$ cat src/rtl/song_sequencer_pkg.sv
// song_pkg: note codes, pitch table, half-period helper and sequencer states
// shared by song_sequencer and tone_gen.
package song_pkg;

  localparam logic [3:0] NOTE_REST = 4'd0;
  localparam logic [3:0] NOTE_C4   = 4'd1;
  localparam logic [3:0] NOTE_D4   = 4'd2;
  localparam logic [3:0] NOTE_E4   = 4'd3;
  localparam logic [3:0] NOTE_F4   = 4'd4;
  localparam logic [3:0] NOTE_G4   = 4'd5;
  localparam logic [3:0] NOTE_A4   = 4'd6;
  localparam logic [3:0] NOTE_AS4  = 4'd7;
  localparam logic [3:0] NOTE_C5   = 4'd8;
  localparam logic [3:0] NOTE_END  = 4'd15;

  localparam int unsigned FREQ_C4  = 261;
  localparam int unsigned FREQ_D4  = 293;
  localparam int unsigned FREQ_E4  = 329;
  localparam int unsigned FREQ_F4  = 349;
  localparam int unsigned FREQ_G4  = 392;
  localparam int unsigned FREQ_A4  = 440;
  localparam int unsigned FREQ_AS4 = 466;
  localparam int unsigned FREQ_C5  = 523;

  typedef enum logic [2:0] {
    ST_IDLE,
    ST_FETCH,
    ST_LOAD,
    ST_PLAY,
    ST_GAP
  } state_t;

  // Pitch in Hz for a note code; 0 marks anything that is silent (rests, END).
  function automatic int unsigned note_freq(input logic [3:0] code);
    case (code)
      NOTE_C4:  return FREQ_C4;
      NOTE_D4:  return FREQ_D4;
      NOTE_E4:  return FREQ_E4;
      NOTE_F4:  return FREQ_F4;
      NOTE_G4:  return FREQ_G4;
      NOTE_A4:  return FREQ_A4;
      NOTE_AS4: return FREQ_AS4;
      NOTE_C5:  return FREQ_C5;
      default:  return 0;
    endcase
  endfunction

  // Clock cycles per half period of the square wave; 0 means silent.
  function automatic int unsigned half_period(input logic [3:0] code,
                                              input int unsigned clk_hz);
    int unsigned f;
    f = note_freq(code);
    if (f == 0) return 0;
    return clk_hz / (2 * f);
  endfunction

endpackage

$ cat src/rtl/song_sequencer_tone_gen.sv
// tone_gen: square-wave generator for one voice. load restarts the phase
// (divider cleared, output low); silent codes hold the output low.
module tone_gen
  import song_pkg::*;
#(
  parameter int unsigned CLK_HZ = 12000000,
  parameter int unsigned DIV_W  = 16
) (
  input  logic       clk,
  input  logic       rst,
  input  logic       load,
  input  logic [3:0] code,
  output logic       speaker
);

  logic [DIV_W-1:0] half;
  logic [DIV_W-1:0] div_cnt;

  // Half-period lookup for the current code, truncated to the divider width.
  always_comb begin
    half = DIV_W'(half_period(code, CLK_HZ));
  end

  // Divider: toggle the output each time half-period cycles have elapsed.
  always_ff @(posedge clk) begin
    if (rst || load) begin
      div_cnt <= '0;
      speaker <= 1'b0;
    end else if (half == '0) begin
      div_cnt <= '0;
      speaker <= 1'b0;
    end else if (div_cnt == half - DIV_W'(1)) begin
      div_cnt <= '0;
      speaker <= ~speaker;
    end else begin
      div_cnt <= div_cnt + DIV_W'(1);
    end
  end

endmodule

$ cat src/rtl/song_sequencer.sv
// song_sequencer: walks a song ROM of (note, duration) entries and plays each
// note on the speaker pin, timed by a tempo tick. Supports start/stop, looping,
// rests and END markers.
// Optional macro NOTE_GAP_EN: inserts one silent tempo tick after every note.
module song_sequencer
  import song_pkg::*;
#(
  parameter int unsigned CLK_HZ   = 12000000,
  parameter int unsigned TICK_DIV = 750000,
  parameter int unsigned SONG_LEN = 26,
  parameter int unsigned ADDR_W   = 5,
  parameter int unsigned DUR_W    = 3,
  parameter int unsigned DIV_W    = 16
) (
  input  logic              clk,
  input  logic              rst,
  input  logic              start,
  input  logic              stop,
  input  logic              loop,
  output logic [ADDR_W-1:0] rom_addr,
  input  logic [3:0]        rom_note,
  input  logic [DUR_W-1:0]  rom_dur,
  output logic              busy,
  output logic [3:0]        note_idx,
  output logic              speaker
);

  localparam int unsigned TICK_W = (TICK_DIV > 1) ? $clog2(TICK_DIV) : 1;
  localparam logic [TICK_W-1:0] TICK_LAST = TICK_W'(TICK_DIV - 1);
  localparam logic [ADDR_W-1:0] ADDR_LAST = ADDR_W'(SONG_LEN - 1);

  state_t            state, state_next;
  logic [ADDR_W-1:0] addr_next;
  logic [TICK_W-1:0] tick_cnt, tick_next;
  logic [DUR_W-1:0]  dur_cnt, dur_cnt_next;
  logic [DUR_W-1:0]  dur_reg, dur_reg_next;
  logic [3:0]        note_reg, note_reg_next;
  logic [3:0]        note_idx_next;
  logic              tick_wrap;
  logic              note_done;
  logic              seq_advance;
  logic              seq_end;
  logic              tone_load;

  // State and datapath registers.
  always_ff @(posedge clk) begin
    if (rst) begin
      state    <= ST_IDLE;
      rom_addr <= '0;
      tick_cnt <= '0;
      dur_cnt  <= '0;
      dur_reg  <= '0;
      note_reg <= NOTE_REST;
      note_idx <= '0;
    end else begin
      state    <= state_next;
      rom_addr <= addr_next;
      tick_cnt <= tick_next;
      dur_cnt  <= dur_cnt_next;
      dur_reg  <= dur_reg_next;
      note_reg <= note_reg_next;
      note_idx <= note_idx_next;
    end
  end

  // Next-state and datapath logic. "Advance" and "end of song" are raised as
  // flags inside the case and resolved afterwards, since PLAY, GAP and LOAD
  // all share them; stop overrides everything last.
  always_comb begin
    state_next    = state;
    addr_next     = rom_addr;
    tick_next     = tick_cnt;
    dur_cnt_next  = dur_cnt;
    dur_reg_next  = dur_reg;
    note_reg_next = note_reg;
    note_idx_next = note_idx;
    seq_advance   = 1'b0;
    seq_end       = 1'b0;
    tick_wrap     = (tick_cnt == TICK_LAST);
    note_done     = tick_wrap && (dur_cnt == dur_reg);

    case (state)
      ST_IDLE: begin
        tick_next    = '0;
        dur_cnt_next = '0;
        if (start) begin
          state_next = ST_FETCH;
          addr_next  = '0;
        end
      end
      ST_FETCH: begin
        state_next = ST_LOAD;
      end
      ST_LOAD: begin
        note_reg_next = rom_note;
        dur_reg_next  = rom_dur;
        if (rom_note == NOTE_END) begin
          seq_end = 1'b1;
        end else begin
          state_next    = ST_PLAY;
          tick_next     = '0;
          dur_cnt_next  = '0;
          note_idx_next = rom_note;
        end
      end
      ST_PLAY: begin
        tick_next = tick_wrap ? '0 : tick_cnt + TICK_W'(1);
        if (tick_wrap) dur_cnt_next = dur_cnt + DUR_W'(1);
        if (note_done) begin
`ifdef NOTE_GAP_EN
          state_next    = ST_GAP;
          tick_next     = '0;
          note_idx_next = '0;
`else
          seq_advance = 1'b1;
`endif
        end
      end
      ST_GAP: begin
        tick_next = tick_wrap ? '0 : tick_cnt + TICK_W'(1);
        if (tick_wrap) seq_advance = 1'b1;
      end
      default: begin
        state_next = ST_IDLE;
      end
    endcase

    if (seq_advance) begin
      if (rom_addr == ADDR_LAST) begin
        seq_end = 1'b1;
      end else begin
        addr_next  = rom_addr + ADDR_W'(1);
        state_next = ST_FETCH;
      end
    end

    if (seq_end) begin
      addr_next = '0;
      if (loop) begin
        state_next = ST_FETCH;
      end else begin
        state_next    = ST_IDLE;
        note_idx_next = '0;
      end
    end

    if (stop) begin
      state_next    = ST_IDLE;
      addr_next     = '0;
      tick_next     = '0;
      dur_cnt_next  = '0;
      note_idx_next = '0;
    end
  end

  // Busy flag and tone restart control. The tone is reloaded (silenced and
  // phase-reset) on every edge that does not continue a PLAY, so the speaker
  // is low from the first cycle outside PLAY and each note starts in phase.
  always_comb begin
    busy      = (state != ST_IDLE);
    tone_load = (state == ST_LOAD) || (state_next != ST_PLAY);
  end

  tone_gen #(
    .CLK_HZ (CLK_HZ),
    .DIV_W  (DIV_W)
  ) u_tone (
    .clk     (clk),
    .rst     (rst),
    .load    (tone_load),
    .code    (note_reg),
    .speaker (speaker)
  );

endmodule

$ cat config.mk
export PLATFORM = ihp-sg13g2
export DESIGN_NAME = song_sequencer
export DESIGN_NICKNAME = d
export VERILOG_FILES = /design/src/rtl/song_sequencer_pkg.sv /design/src/rtl/song_sequencer_tone_gen.sv /design/src/rtl/song_sequencer.sv
export SDC_FILE = /design/constraint.sdc
export NUM_CORES = 1
export LEC_CHECK = 0
export ABC_CLOCK_PERIOD_IN_PS = 43700
export BUFFER_PORTS_ARGS = -buffer_cell sg13g2_buf_2
export CORE_AREA = 20 20 343 282
export CTS_CLUSTER_DIAMETER = 50
export DETAILED_ROUTE_END_ITERATION = 7
export DIE_AREA = 0 0 363 302
export GPL_TIMING_DRIVEN = 0
export SKIP_CTS_REPAIR_TIMING = 1
export SKIP_LAST_GASP = 1
export SYNTH_ARGS = -nofsm -noshare
export SYNTH_HDL_FRONTEND = slang
export SYNTH_SLANG_ARGS = --single-unit
$ cat constraint.sdc
create_clock -name clk -period 43.7 [get_ports clk]
set_input_delay 4.37 -clock clk [delete_from_list [all_inputs] [get_ports clk]]
set_output_delay 4.37 -clock clk [all_outputs]
set_load 0.005 [all_outputs]
==> results.txt, run 1 <==
CP required: 43780 ps
Clock transition at path regs: 20 ps
Largest family of logic cells by synthesized area: simple AND/OR/NAND/NOR gates
Share of layout cells above drive strength 1: 13.2%
Buffers from clock root to sink, at most: 2
Vias: 23600
Wl on Metal2: 43.6 mm
Post-route minimum period: 26280 ps
Sequential standard cell area: 0.00338 mm^2
Max Slew Vio Count: 0
Fin crit share: 60.1%
Max Clk Rate: 0.0380 GHz
Antenna viol nets, final: 0
Die W: 363 um
Grt ovf: 0
CTS tree: built
CTS sink cnt: 69
Slew HR: 69.8%
Core area: 0.0829 mm^2
CTS Buf Count: 17
Syn_area_per_cell: 11.6 um^2
Routed wl Metal3: 48.8 mm
Fill count: 5254
FP Rows: 68
Setup violators final: 0
DR top layer: Metal5
Worst Tran Pin Value: 756 ps
Root buf cell: buf_16
Status: finished, violations left
Drt drc: 0
Max_cap viols: 0
Final HPWL DP: 84.6 mm
First-pass GRT wire length: 153 mm
Critical Path AT: 26370 ps
Setup_tns: 0 ps
Ranking of synthesized cells by area: dfrbpq_1 9.3%, xnor2_1 9.2%, o21ai_1 7.9%
Sequential area share after synthesis: 9.30%
# IOs: 23
Routed wl Metal4: 7.18 mm
WL/cell: 29.0 um
Failing checks: fanout limit
Vias per cell: 6.87
Critical path type: flip-flop to flip-flop
Drt first pass iters: 5
Multi-input logic area: 0.0263 mm^2
Leakage: 2.93 uW
RSZ-0062 raised after global routing: no
RD Place Congestion: 0.515
Synthesized flop and latch total: 69
Worst Setup Start Kind: flip-flop
Post-layout nets: 3445
H-tree lvl count: 4
Synth top area share: 9.30%
Mux contribution to synthesized area: 2.36%
Vias in the first global route: 22800
Syn Std Cell Area: 0.0364 mm^2
N_diodes: 0
Post-synthesis xor/xnor area fraction: 10.9%
Worst path slowest cell: nor4_1
Max-fanout violation count: 1
Pwr dens: 19.7 mW/mm^2
Worst skew pair latency: 220 ps
Gr usage total: 11.6%
Worst IR drop on VDD: 0.792 mV
Crit path capture type: flip-flop
CP max FO: 8
DRT iter0 DRCs: 1717
Syn-to-layout area delta: 8.00%
Die Ht: 302 um
Ys Warns: 1
Most frequent cells in the layout: 337 x nor2_1, 316 x o21ai_1, 315 x buf_1, 303 x nand2_1, 230 x xnor2_1
Initial antenna violation count: 0
Largest net degree at the start of global routing: 17
CP max stage delay: 420 ps
Synth Instances: 3133
Worst reg2reg path depth: 182
Most frequent CP cell: buf_1
Hold Crit Class: flip-flop to flip-flop
Clock Skews: 14.9 ps
Starting Density: 43.9%
Tap Count: 0
Area leader, netlist: dfrbpq_1
Simple-Gate Fraction of Synth Area: 35.2%
Compound-Gate Fraction of Synth Area: 23.8%
Top FF cell, synth: dfrbpq_1
WL final: 99.8 mm
Final Power: 775 uW
Unique cell type count in the Yosys netlist: 47
Final hold viol count: 0
Buffers added on ports: 21
Hold-critical path depth: 2
Most common cell after layout, fill and taps aside: nor2_1
Die area: 0.110 mm^2
==> cells in the mapped netlist (all sizes together), types with 62 or more instances <==
library cell  instances
a21o                 88
a21oi               250
a221oi              110
a22oi                63
and2                 77
buf                 425
dfrbpq               69
inv                  89
nand2               311
nand3               142
nand4                62
nor2                357
nor3                108
o21ai               316
xnor2               230
==> through the flow <==
step,instance area [um^2],worst slack (ps),util [%],instances,hold WS (ps)
after floorplan,36900,26140,-,3201,280
after global placement,37000,22950,44.7,3222,302
after detailed placement,38400,17960,46.4,3414,305
after CTS,39300,17810,47.4,3442,312
after global routing,39300,15610,47.4,3442,338
final,39300,17420,47.4,3442,313
==> layer usage <==
layer	up-vias	global-route usage (%)
Metal5	-	0
Metal4	17	0.767
Metal3	1139	20.5
Metal2	11000	25.7
Metal1	11400	-
==> cells by family after synthesis <==
logic type / Yosys count
AND/OR/NAND/NOR: 1401
AO/OA/AOI/OAI: 827
buffers and inverters: 516
XOR/XNOR: 273
flip-flops: 69
multiplexers: 46
other: 1
==> final cells by class <==
class	instances	share of cell area, %
clock inverter	11	0.152
timing repair buffer	213	4.03
inverter	89	1.32
sequential	69	8.61
buffer	427	15.7
clock buffer	17	1.96
tie	69	1.28
multi-input combinational	2547	67.0
==> final timing paths <==
| path | from | end | slack [ps] |
|---|---|---|---|
| worst min-delay path | dur_reg[1] | dur_reg[1] | 310 |
| worst min register to register | dur_reg[1] | dur_reg[1] | 310 |
| worst max-delay path | flip-flop | u_tone.div_cnt[14] | 17420 |
| worst max register to register | flip-flop | u_tone.div_cnt[14] | 17420 |
==> report_power, final <==
part / total (uW) / internal (uW) / switching [uW]
combinational: 606 / 244 / 362
sequential: 86.7 / 86.5 / 0.177
clock: 82.2 / 56.7 / 23.1
total: 775 / 387 / 385
==> worst max-delay path, delay by kind of cell, from the launching register on <==
family,cells,cell delay (ps)
muxes,3,630
xor gates and xnor gates,5,480
buffers and inverters,77,10990
AOI/OAI and AO/OA,50,6950
DFF,1,180
and+or+nand+nor,47,6870
Note: power is estimated with default switching activity, not from simulation.
==> inputs of run 2 (changes only) <==
--- a/config.mk
+++ b/config.mk
@@ -5,12 +5,13 @@
 export SDC_FILE = /design/constraint.sdc
 export NUM_CORES = 1
 export LEC_CHECK = 0
-export ABC_CLOCK_PERIOD_IN_PS = 43700
+export ABC_AREA = 1
+export ABC_CLOCK_PERIOD_IN_PS = 23600
 export BUFFER_PORTS_ARGS = -buffer_cell sg13g2_buf_2
-export CORE_AREA = 20 20 343 282
+export CORE_AREA = 20 20 284 234
 export CTS_CLUSTER_DIAMETER = 50
 export DETAILED_ROUTE_END_ITERATION = 7
-export DIE_AREA = 0 0 363 302
+export DIE_AREA = 0 0 304 254
 export GPL_TIMING_DRIVEN = 0
 export SKIP_CTS_REPAIR_TIMING = 1
 export SKIP_LAST_GASP = 1
==> constraint.sdc (replaced) <==
create_clock -name clk -period 23.6 [get_ports clk]
set_input_delay 2.36 -clock clk [delete_from_list [all_inputs] [get_ports clk]]
set_output_delay 2.36 -clock clk [all_outputs]
set_load 0.005 [all_outputs]
==> run 2 against run 1 <==
Against the previous run: the flow still finishes with violations (fanout limit); sequential share of layout area grew 4.1 points; cell area shrank 32%; fmax grew 20%; setup slack lost 16000 ps; core utilization grew 1.2 points; critical path depth grew 61; routed wire length shrank 49%; sequential cell count is the same; critical endpoint is now u_tone.div_cnt[10]; largest cell class unchanged.
==> results.txt, run 2 <==
Setup violators final: 0
Max-fanout violation count: 1
Grt ovf: 0
Starting Density: 44.3%
Root buf cell: buf_8
Flop2flop setup slack: 1770 ps
FP Rows: 55
Synth Instances: 2077
Drt first pass iters: 7
Gr usage total: 8.56%
Die W: 304 um
Vias in the first global route: 12900
Synthesized flop and latch total: 69
Metal4 Resource Use GR: 0%
CTS sink cnt: 69
Post-route minimum period: 21830 ps
Max_cap viols: 0
Vias: 12900
Vias per cell: 5.65
Hold-critical path depth: 2
WL/cell: 22.3 um
Crit path capture type: flip-flop
WHS Endpoint: tick_cnt[1]
Max Clk Rate: 0.0458 GHz
Drt drc: 0
Synth top area share: 13.9%
Worst path slowest cell: mux2_2
Syn_area_per_cell: 11.7 um^2
Die Ht: 254 um
Unique cell type count in the Yosys netlist: 41
Reg2Reg Capture Point: u_tone.div_cnt[10]
Dpl cells: 2228
Top FF cell, synth: dfrbpq_1
Fill count: 3403
Initial antenna violation count: 0
Cell area after layout: 0.0266 mm^2
Post-layout nets: 2290
Critical path type: flip-flop to flip-flop
Critical Path AT: 22000 ps
CTS Buf Count: 17
Placed cell area: 0.0254 mm^2
WL final: 51.0 mm
Area leader, netlist: dfrbpq_1
Worst skew pair latency: 300 ps
Most common cell after layout, fill and taps aside: nand2_1
Worst Tran Pin Value: 501 ps
Largest net degree at the start of global routing: 17
Final HPWL DP: 43.0 mm
Worst Setup Start Kind: flip-flop
Failing checks: fanout limit
Synth top cells by count: 328 x nand2_1, 277 x nand2_2, 198 x nor2_1, 166 x inv_1, 158 x nand3_1
CP max stage delay: 220 ps
DRT iter0 DRCs: 466
Worst reg2reg path depth: 243
Status: finished, violations left
Buffers added on ports: 21
Non-Filler Instances: 2287
H-tree lvl count: 4
Hold Crit Class: flip-flop to flip-flop
Most frequent cells in the layout: 327 x nand2_1, 278 x nand2_2, 196 x nor2_1, 177 x inv_1, 158 x nand3_1
Final hold viol count: 0
Most frequent CP cell: nand2_2
CP max FO: 8
First-pass GRT wire length: 80.0 mm
CTS tree: built
Core area: 0.0548 mm^2
Syn-to-layout area delta: 9.72%
Tap Count: 0
Sequential area share after synthesis: 13.9%
Clock Skews: 13.5 ps
Antenna viol nets, final: 0
Clock transition at path regs: 30 ps
Hold path start: tick_cnt[1]
Buffers from clock root to sink, at most: 2
Syn Std Cell Area: 0.0242 mm^2
N_diodes: 0
Share of layout cells above drive strength 1: 29.9%
Max Slew Vio Count: 0
Fin crit share: 92.5%
Metal3 Use GR: 15.5%
CP required: 23770 ps
Busiest metal layer after global routing: Metal2
Metal2 Track Usage GR: 19.1%
Count leader, synth: nand2_1
Setup_tns: 0 ps
# IOs: 23
RD Place Congestion: 0.470
Slew HR: 80.0%
Ys Warns: 1
Ranking of synthesized cells by area: dfrbpq_1 14%, nand2_2 12%, nand2_1 9.8%
Die area: 0.0772 mm^2
run 2: stage by stage:
stage	util, %	hold slack, ps	setup WS, ps
finish	48.6	294	1770
global route	48.6	324	-120
detailed placement	46.3	293	-1040
global placement	45.5	277	4480
CTS	47.8	300	-1130
floorplan	-	265	6900
run 2: metal layers:
layer / share of wire [%] / vias up / wire [um]
Metal1: - / 6936 / -
Metal2: 49 / 5744 / 24900
Metal3: 49 / 230 / 24800
Metal4: 2.3 / 7 / 1180
Metal5: 0.17 / - / 87
run 2: worst max path at each step:
| stage | startpoint | endpoint | slack, ps | cells after the start |
|---|---|---|---|---|
| after floorplan | flip-flop | u_tone.div_cnt[14] | 6900 | 231 |
| after global placement | flip-flop | u_tone.div_cnt[14] | 4480 | 223 |
| after detailed placement | flip-flop | u_tone.div_cnt[9] | -1040 | 242 |
| after CTS | flip-flop | u_tone.div_cnt[13] | -1130 | 241 |
| after global routing | flip-flop | u_tone.div_cnt[13] | -120 | 258 |
| final | flip-flop | u_tone.div_cnt[10] | 1770 | 243 |
run 2: cells by family (layout without fill, tap and decap cells):
logic type | after synthesis | after routing | synth area share [%]
AOI/OAI and AO/OA | 248 | 248 | 10.6
xor gates and xnor gates | 152 | 152 | 9.10
buffers and inverters | 318 | 460 | 17.4
DFF | 69 | 69 | 13.9
muxes | 3 | 3 | 0.247
other | 1 | 69 | 0.0299
and+or+nand+nor | 1286 | 1286 | 48.7
run 2: area by class of cell:
cell class / instances / area (um^2) / share of cell area [%]
sequential: 69 / 3380 / 12.7
inverter: 219 / 1410 / 5.29
clock buffer: 17 / 749 / 2.82
timing repair buffer: 114 / 994 / 3.74
tie: 69 / 501 / 1.88
buffer: 99 / 2840 / 10.7
multi-input combinational: 1689 / 16700 / 62.7
clock inverter: 11 / 59.9 / 0.225
run 2: critical path: cells and delay by family (launching register included):
family | cells | cell delay [ps]
AND/OR/NAND/NOR | 152 | 11970
buffers and inverters | 65 | 6260
flip-flops | 1 | 200
multiplexers | 2 | 440
AO/OA/AOI/OAI | 22 | 2520
XOR/XNOR | 2 | 280
Power of run 2 is not shown: default switching activity piles up to over one toggle a cycle in this logic, so the estimate is an artifact.
==> inputs of run 3 (changes only) <==
--- a/config.mk
+++ b/config.mk
@@ -8,11 +8,11 @@
 export ABC_AREA = 1
 export ABC_CLOCK_PERIOD_IN_PS = 23600
 export BUFFER_PORTS_ARGS = -buffer_cell sg13g2_buf_2
+export CAP_MARGIN = 40
 export CORE_AREA = 20 20 284 234
 export CTS_CLUSTER_DIAMETER = 50
 export DETAILED_ROUTE_END_ITERATION = 7
 export DIE_AREA = 0 0 304 254
-export GPL_TIMING_DRIVEN = 0
 export SKIP_CTS_REPAIR_TIMING = 1
 export SKIP_LAST_GASP = 1
 export SYNTH_ARGS = -nofsm -noshare
==> constraint.sdc (replaced) <==
create_clock -name clk -period 23.6 [get_ports clk]
set_input_delay 1.18 -clock clk [delete_from_list [all_inputs] [get_ports clk]]
set_output_delay 1.18 -clock clk [all_outputs]
set_load 0.005 [all_outputs]
==> run 3 against run 2 <==
Against the previous run: the run still ends with fanout limit unresolved; die area unchanged; hold slack improved by 4.4 ps; fmax increased by 1.5%; via count decreased by 1.6%; critical path depth decreased by 5; core utilization decreased by 5.2 points; critical path type unchanged; sequential share of layout area increased by 1.6 points.
==> results.txt, run 3 (same netlist as run 2, synthesis figures left out) <==
Starting Density: 44.3%
Hold Crit Class: flip-flop to flip-flop
DRT iter0 DRCs: 668
Post-route minimum period: 21520 ps
Largest net degree at the start of global routing: 17
Syn-to-layout area delta: -2.12%
# IOs: 23
Drt first pass iters: 4
CTS tree: built
Grt ovf: 0
Die Ht: 254 um
Wl on Metal2: 23.2 mm
Max Slew Vio Count: 0
Tap Count: 0
Worst path slowest cell: o21ai_1
WL/cell: 21.1 um
Gr usage total: 7.75%
Post-layout nets: 2201
N_diodes: 0
Most frequent cells in the layout: 327 x nand2_1, 278 x nand2_2, 197 x nor2_1, 177 x inv_1, 158 x nand3_1
Die area: 0.0772 mm^2
Fill count: 3597
Buffers added on ports: 22
Most common cell after layout, fill and taps aside: nand2_1
CP required: 23770 ps
WL final: 46.4 mm
CTS Buf Count: 17
Setup violators final: 0
H-tree lvl count: 4
Initial antenna violation count: 0
CP max stage delay: 260 ps
RSZ-0062 raised after global routing: no
Worst Setup Start Kind: flip-flop
Routed wl Metal4: 1.51 mm
CP max FO: 8
Core area: 0.0548 mm^2
Die W: 304 um
Final hold viol count: 0
Vias in the first global route: 12500
Crit path capture type: flip-flop
Worst Tran Pin Value: 482 ps
Clock Skews: 6.50 ps
Clock transition at path regs: 30 ps
CTS sink cnt: 69
Vias per cell: 5.78
Setup_tns: 0 ps
Root buf cell: buf_8
Max_cap viols: 0
Max-fanout violation count: 1
FP Rows: 55
Failing checks: fanout limit
RD Place Congestion: 0.461
Max Clk Rate: 0.0465 GHz
Status: finished, violations left
Antenna viol nets, final: 0
Buffers from clock root to sink, at most: 2
Share of layout cells above drive strength 1: 26.6%
Slew HR: 80.8%
Most frequent CP cell: nand2_2
Worst skew pair latency: 290 ps
Vias: 12700
Fin crit share: 91.2%
First-pass GRT wire length: 74.2 mm
Routed wl Metal3: 21.7 mm
Hold path start: tick_cnt[1]
Critical Path AT: 21680 ps
Critical path type: flip-flop to flip-flop
Drt drc: 0
Final HPWL DP: 38.4 mm
[run 3: changes by cell type in the layout (fill, tap and decap cells not counted), sizes merged]
cell and change:
buf -89
[run 3: final timing paths]
check,end,slack (ps),depth (start not counted)
max reg2reg,u_tone.div_cnt[7],2080,238
min,tick_cnt[1],300,2
max,u_tone.div_cnt[7],2080,238
min reg2reg,tick_cnt[1],300,2
[run 3: layout make-up]
type / count / area, um^2 / share of cell area (%)
multi-input cells: 1689 / 16600 / 70.1
flip-flops and latches: 69 / 3380 / 14.3
inverters: 219 / 1410 / 5.93
repair buffers: 124 / 987 / 4.16
clock buffers: 17 / 749 / 3.16
tie cells: 69 / 501 / 2.11
clock inverters: 11 / 59.9 / 0.252
[run 3: worst max-delay path, delay by kind of cell, from the launching register on]
kind	cells	cell delay, ps
DFF	1	250
and+or+nand+nor	186	14290
buffers and inverters	36	4460
xor gates and xnor gates	4	590
muxes	1	250
AOI/OAI and AO/OA	11	1510
[run 3: metrics by stage]
step	utilization [%]	hold slack [ps]	setup WS, ps	cells	area (um^2)
2_1_floorplan	-	265	6900	2145	24700
3_3_place_gp	41.5	276	1290	2150	22700
3_5_place_dp	41.5	295	676	2150	22700
4_1_cts	42.9	301	593	2178	23500
5_1_grt	43.3	340	3.86	2198	23700
6_report	43.3	298	2080	2198	23700
[run 3: metal layers]
layer	share of wire [%]	up-vias	GRT usage, %
Metal5	0	-	0
Metal3	47	243	13.4
Metal4	3.3	0	0.149
Metal2	50	5717	17.9
Metal1	-	6751	-
Power of run 3 is left out for the same reason.
